$ cat src/rtl/mips32_fetch_queue.sv
// Instruction prefetch stage: owns the PC, issues single-cycle-latency imem reads,
// and buffers {instruction, NPC} pairs in a small FIFO toward decode.
module mips32_fetch_queue #(
   parameter int unsigned DEPTH    = 4,
   parameter int unsigned ADDR_W   = 10,
   parameter logic [31:0] RESET_PC = 32'h0000_0000,
   localparam int unsigned CW      = $clog2(DEPTH + 1)
) (
   input  logic              clock,
   input  logic              reset_n,
   output logic              imem_req,
   output logic [ADDR_W-1:0] imem_addr,
   input  logic [31:0]       imem_rdata,
   input  logic              redirect_valid,
   input  logic [31:0]       redirect_pc,
   input  logic              halt,
   output logic              id_valid,
   input  logic              id_ready,
   output logic [31:0]       id_ir,
   output logic [31:0]       id_npc,
   output logic [CW-1:0]     queue_count,
   output logic [31:0]       pc
);

   localparam int unsigned PW = $clog2(DEPTH);
   localparam int unsigned SW = CW + 1;

   logic [31:0]   r_pc;
   logic [31:0]   r_tag;
   logic          r_inflight;
   logic [CW-1:0] r_count;
   logic [PW-1:0] r_wr_ptr;
   logic [PW-1:0] r_rd_ptr;
   logic [31:0]   r_fifo_ir  [DEPTH];
   logic [31:0]   r_fifo_npc [DEPTH];

   logic [SW-1:0] w_occ;
   logic          w_issue;
   logic          w_push;
   logic          w_pop;
   logic [PW-1:0] w_wr_next;
   logic [PW-1:0] w_rd_next;

   // Issue only when a slot is guaranteed for the response, so the FIFO never overflows
   assign w_occ     = SW'(r_count) + SW'(r_inflight);
   assign w_issue   = reset_n & ~halt & ~redirect_valid & (w_occ < SW'(DEPTH));
   assign w_push    = r_inflight & ~redirect_valid;
   assign w_pop     = (r_count != '0) & id_ready & ~redirect_valid;
   assign w_wr_next = (r_wr_ptr == PW'(DEPTH - 1)) ? '0 : r_wr_ptr + PW'(1);
   assign w_rd_next = (r_rd_ptr == PW'(DEPTH - 1)) ? '0 : r_rd_ptr + PW'(1);

   assign imem_req    = w_issue;
   assign imem_addr   = r_pc[ADDR_W-1:0];
   assign id_valid    = (r_count != '0);
   assign id_ir       = r_fifo_ir[r_rd_ptr];
   assign id_npc      = r_fifo_npc[r_rd_ptr];
   assign queue_count = r_count;
   assign pc          = r_pc;

   // PC, in-flight tracking and FIFO state; a redirect flushes everything
   always_ff @(posedge clock or negedge reset_n) begin
      if (!reset_n) begin
         r_pc       <= RESET_PC;
         r_tag      <= '0;
         r_inflight <= 1'b0;
         r_count    <= '0;
         r_wr_ptr   <= '0;
         r_rd_ptr   <= '0;
         for (int i = 0; i < int'(DEPTH); i++) begin
            r_fifo_ir[i]  <= '0;
            r_fifo_npc[i] <= '0;
         end
      end else if (redirect_valid) begin
         r_pc       <= redirect_pc;
         r_inflight <= 1'b0;
         r_count    <= '0;
         r_wr_ptr   <= '0;
         r_rd_ptr   <= '0;
      end else begin
         if (w_push) begin
            r_fifo_ir[r_wr_ptr]  <= imem_rdata;
            r_fifo_npc[r_wr_ptr] <= r_tag + 32'd1;
            r_wr_ptr             <= w_wr_next;
         end
         if (w_pop) begin
            r_rd_ptr <= w_rd_next;
         end
         case ({w_push, w_pop})
            2'b10:   r_count <= r_count + CW'(1);
            2'b01:   r_count <= r_count - CW'(1);
            default: r_count <= r_count;
         endcase
         r_inflight <= w_issue;
         if (w_issue) begin
            r_pc  <= r_pc + 32'd1;
            r_tag <= r_pc;
         end
      end
   end

endmodule

$ cat config.mk
export PLATFORM = asap7
export DESIGN_NAME = mips32_fetch_queue
export DESIGN_NICKNAME = d
export VERILOG_FILES = /design/src/rtl/mips32_fetch_queue.sv
export SDC_FILE = /design/constraint.sdc
export NUM_CORES = 1
export LEC_CHECK = 0
export ABC_AREA = 1
export ABC_CLOCK_PERIOD_IN_PS = 230
export BUFFER_PORTS_ARGS = -buffer_cell BUFx4_ASAP7_75t_R
export CELL_PAD_IN_SITES_DETAIL_PLACEMENT = 2
export CELL_PAD_IN_SITES_GLOBAL_PLACEMENT = 2
export CORE_ASPECT_RATIO = 0.6
export CORE_MARGIN = 1
export CORE_UTILIZATION = 31
export CORNER = BC
export CTS_CLUSTER_DIAMETER = 50
export DETAILED_ROUTE_END_ITERATION = 10
export PLACE_DENSITY = 0.64
export SYNTH_ARGS = -nofsm -noshare
export SYNTH_HDL_FRONTEND = slang
export SYNTH_SLANG_ARGS = --single-unit
$ cat constraint.sdc
# times in ps, capacitances in fF
create_clock -name clock -period 230 [get_ports clock]
set_clock_uncertainty 10 [all_clocks]
set_input_delay 23 -clock clock [delete_from_list [all_inputs] [get_ports clock]]
set_output_delay 23 -clock clock [all_outputs]
set_load 1 [all_outputs]
# == Word level (Yosys, flattened, before mapping) ==
# Cells that the tools add are included.
# op_classes
n_addsub,7
n_lt_le_gt_ge,4
eq_ne,4
n_mux,21
n_bitwise,10
n_reduce_logical,8
# op_table
operator,count
bitwise mux 128 bit,2
2-to-1 mux 32 bit,7
binary-select mux 32 bit (select 2 bit),2
adder 32 x 1 -> 32 bit (second input constant),2
demux 32 bit (select 2 bit),1
2-to-1 mux 2 bit,6
AND 1 bit,6
== test 2 bit (second input constant),3
greater-or-equal comparator 3 bit (second input constant),2
NOT 2 -> 3 bit,2
one-hot mux 3 bit (2 select lines),1
nonzero test 2 bit,3
nonzero test 3 bit,2
adder 2 x 1 -> 2 bit (second input constant),2
adder 3 x 1 -> 4 bit,1
less-than comparator 4 x 3 -> 1 bit (second input constant),1
AND reduction 2 bit,2
adder 3 x 1 -> 3 bit (second input constant),1
less-than comparator 3 x 1 -> 1 bit (second input constant),1
2-to-1 mux 3 bit,1
subtractor 3 x 1 -> 3 bit (second input constant),1
== test 2 x 1 -> 1 bit (second input constant),1
NOT 1 bit,2
logical AND 1 bit,1
2-to-1 mux 1 bit,1
# totals
ff_bits,328

# == Depth between registers and ports, before layout ==
# logic_depth
depth_word,6
mapped_depth,9
ltp_nobuf,8

# == Least setup slack after synthesis ==
# No wires, ideal clock.
# synth_path
path_type,flip-flop to flip-flop
from,register r_tag[0]
to,register r_fifo_npc[55] (netlist name)
t_arrival_ps,187.0
setup_slack_ps,17.9
stages_incl_launch_ff,7
cell_sequence,DFFASRHQNx1 NOR2x2 NAND3x1 NOR2x2 NAND3x1 XOR2x2 AOI21x1
# synth_via
elab_chain_len,2
# synth_lines
element,line,text
from (decl),29,logic [31:0] r_tag;
from (signal assigned),96,r_tag <= r_pc;
adder 32 x 1 -> 32 bit,82,r_fifo_npc[r_wr_ptr] <= r_tag + 32'd1;
bitwise mux 128 bit,82,
"to (signal, indexed assignment)",82,
to (decl),35,logic [31:0] r_fifo_npc [DEPTH];
# Every way passes these cells.
# A chain may end at the register's enable or synchronous reset.

# == Final worst setup path ==
# layout_path
from,register r_rd_ptr[1]
to,output id_ir[4]
# layout_via
elab_chain_len,4
# layout_lines
element,line,text
from (decl),33,logic [PW-1:0] r_rd_ptr;
from (signal assigned),86,r_rd_ptr <= w_rd_next;
NOT 2 -> 3 bit (implied by the code),55,assign id_ir = r_fifo_ir[r_rd_ptr];
binary-select mux 32 bit (select 2 bit),55,
2-to-1 mux 32 bit (implied by the code) (2 in series),55,
to (decl),19,"output logic [31:0] id_ir,"
# Every way passes these cells. The select of a mux whose other input is x is not followed.

==> impl_metrics.toml <==
[status]
status = "finished with violations"
violations = "negative setup slack"

[logic_synthesis]
syn_area_per_cell_um2 = 0.143
synth-seq-area-share = 0.473
synth.distinct_cells = 31
synth_area_leaders = "DFFASRHQNx1 47%, AO21x1 16%, NOR2x1 7.8%"
synth_area_um2 = 263
syn_inst = 1832
synth_top_area_share = 0.473
ys_warn_count = 1
synth-seq-cells = 328
yosysTopAreaCell = "DFFASRHQNx1"

[setup_path]
start_kind = "register"
timing.rr.start = "r_tag[2]"
reg2reg_to = "r_fifo_npc[24]"
r2r_slack_ps = 4
cp-startpoint = "r_rd_ptr[1]"
worstPathRequired_ps = 197
cp-end-kind = "output pin"
crit_type = "reg2out"
endpoint = "id_ir[4]"
crit_arrival_ps = 244
crit_fanout = 19
r2r_cells = 8

[placement]
place.gp.congestion = 0.546
pre_cts_ws_ps = 8.49
dp.cells = 2518
hpwl_um = 5270
io_buffers = 179

[detailed_routing]
wl_per_cell_um = 2.88
vias_per_cell = 7.27
routed-wl-m4_um = 543
m3_length_um = 3820
drtAntennaViolNets = 0
drc_errors = 0
drt-total-wl_um = 8360
vias = 21100
drt_iter0_drc = 395
wl_m2_um = 3790
drt_pass1_iterations = 4

[sta]
tightest_slew_ps = 252
max_freq_mhz = 3610
hold_viol_final = 0
min_period_over_period = 1.20
setup_violations = 64
rsz0062_at_grt = "true"
maxSlewViolCount = 0
fin_ws_ps = -46.9
period_minus_slack_ps = 277
max_slew_margin = 0.213
finalSetupTns_ps = -2592

[clock_tree]
path_clk_slew_ps = 14
cts_tree = "done"
cts.htree.levels = 1
cts.path.max_buffers = 3
clk_latency_ps = 70
cts_root_buf = "BUFx8"
cts_made_buffers = 18
cts.sinks = 328

[floorplanning]
row_count = 83
start_util = 0.313
die-area_um2 = 972
die_w_um = 39.6
die-height_um = 24.6
ios = 180
core_area_um2 = 841

[power]
power.density_nw_per_um2 = 20800
vdd_drop_max_mv = 8.78
power.leakage_nw = 199

[finish]
drive_gt1_frac = 0.326
n_antenna_cell = 0
layout_common_cells = "470 x AO21x1, 328 x DFFASRHQNx1, 328 x TIEHIx1, 292 x BUFx2, 231 x NOR2x1"
fill_cells = 5040
mostFrequentLayoutCell = "AO21x1"
areaGrowthSynthToFinish_pct = 30.9
finalCoreUtilization = 0.409
nets = 2754
final_cells = 2905

[global_routing]
grt_max_degree = 71
first_global_vias = 19800
grt_first_pass_wirelength_um = 12100
grt_overflow = 0
grtUsageTotal = 0.0987

[worst_hold_path]
min_from = "redirect_pc[30]"
hp-class = "in2reg"

[run]
drv_cap = 0
## worst max-delay path: stages, from the launching register on
cell and delay [ps]:
DFFASRHQNx1 53, INVx2 18, BUFx6f 20, AO21x1 23
AO21x1 17, NAND2x1 13, BUFx4f 15
## state kept, by name, summed over array words and instances, names as in the netlist
signal       flops
r_rd_ptr         2
r_tag           32
queue_count      3
r_fifo_npc     128
r_wr_ptr         2
r_fifo_ir      128
r_inflight       1
pc              32
## final cells by class
type	count	area (µm²)	share of cell area
Multi-Input combinational cell	1285	125	0.365
Tie cell	328	14.3	0.0417
Tap cell	208	6.07	0.0176
Inverter	89	4.20	0.0122
Timing Repair Buffer	633	61.8	0.180
Sequential cell	328	124	0.361
Clock inverter	5	0.642	0.00186
Clock buffer	27	7.03	0.0204
Timing Repair inverter	2	0.219	0.000636
## cells by family (layout without fill, tap and decap cells)
family          after synthesis  in the layout  synth area share
simple gates                586            587             0.207
other cells                   1            328          0.000166
compound gates              666            666             0.246
flops                       328            328             0.473
buf+inv                     219            756            0.0540
xor+xnor                     32             32            0.0196
## stage by stage
step           power, mW  hold slack [ps]  instance area (µm²)
3_3_place_gp        5.21             32.8                  303
3_5_place_dp        5.23             32.9                  303
4_1_cts             7.18            0.445                  338
2_1_floorplan       4.37            -3.90                  277
6_report            7.17             6.18                  344
5_1_grt             7.42             4.96                  344
## where the power goes
part	leakage, nW	switching (mW)	internal, mW
clock	7.27	0.798	0.867
combinational	152	1.32	1.53
sequential	40.3	0.291	2.36
total	199	2.41	4.76
## routing by layer
layer	up-vias	global-route usage	part of all wire
M7	-	0	0
M6	0	0	0
M5	0	0.0155	0.025
M4	178	0.0159	0.065
M3	993	0.190	0.46
M2	12500	0.262	0.45
M1	7437	-	-
## synth_stat cells, drive strengths merged
library cell	instances
OAI21	74
OR4	10
NAND2	146
AND3	15
AO21	470
AOI21	90
AO221	5
DFFASRHQN	328
INV	89
BUF	130
AOI22	21
NOR2	243
AND4	6
XNOR2	8
OR3	1
OA21	5
TIEHI	1
XOR2	24
AO22	1
OR2	6
AND2	130
NOR3	7
NAND3	22
## timing repair
item / 4_1_cts / 5_1_grt
hold buffers: 289 / 1
gates cloned: 11 / 11
pin swaps: 12 / 20
endpoints found under the hold margin: 325 / 1
gates resized for setup: 100 / 53
setup buffers: 18 / 28
setup endpoints to repair: 66 / 178
## worst min path at each step
stage                     depth (start not counted)  slack [ps]  endpoint
after floorplan                                   0          -4     pc[0]
after global placement                            3          33    pc[11]
after detailed placement                          3          33     pc[5]
after CTS                                         8         0.4    pc[30]
after global routing                              8           5    pc[30]
final                                             8           6    pc[30]
No activity file was read; power rests on OpenSTA's default activity.
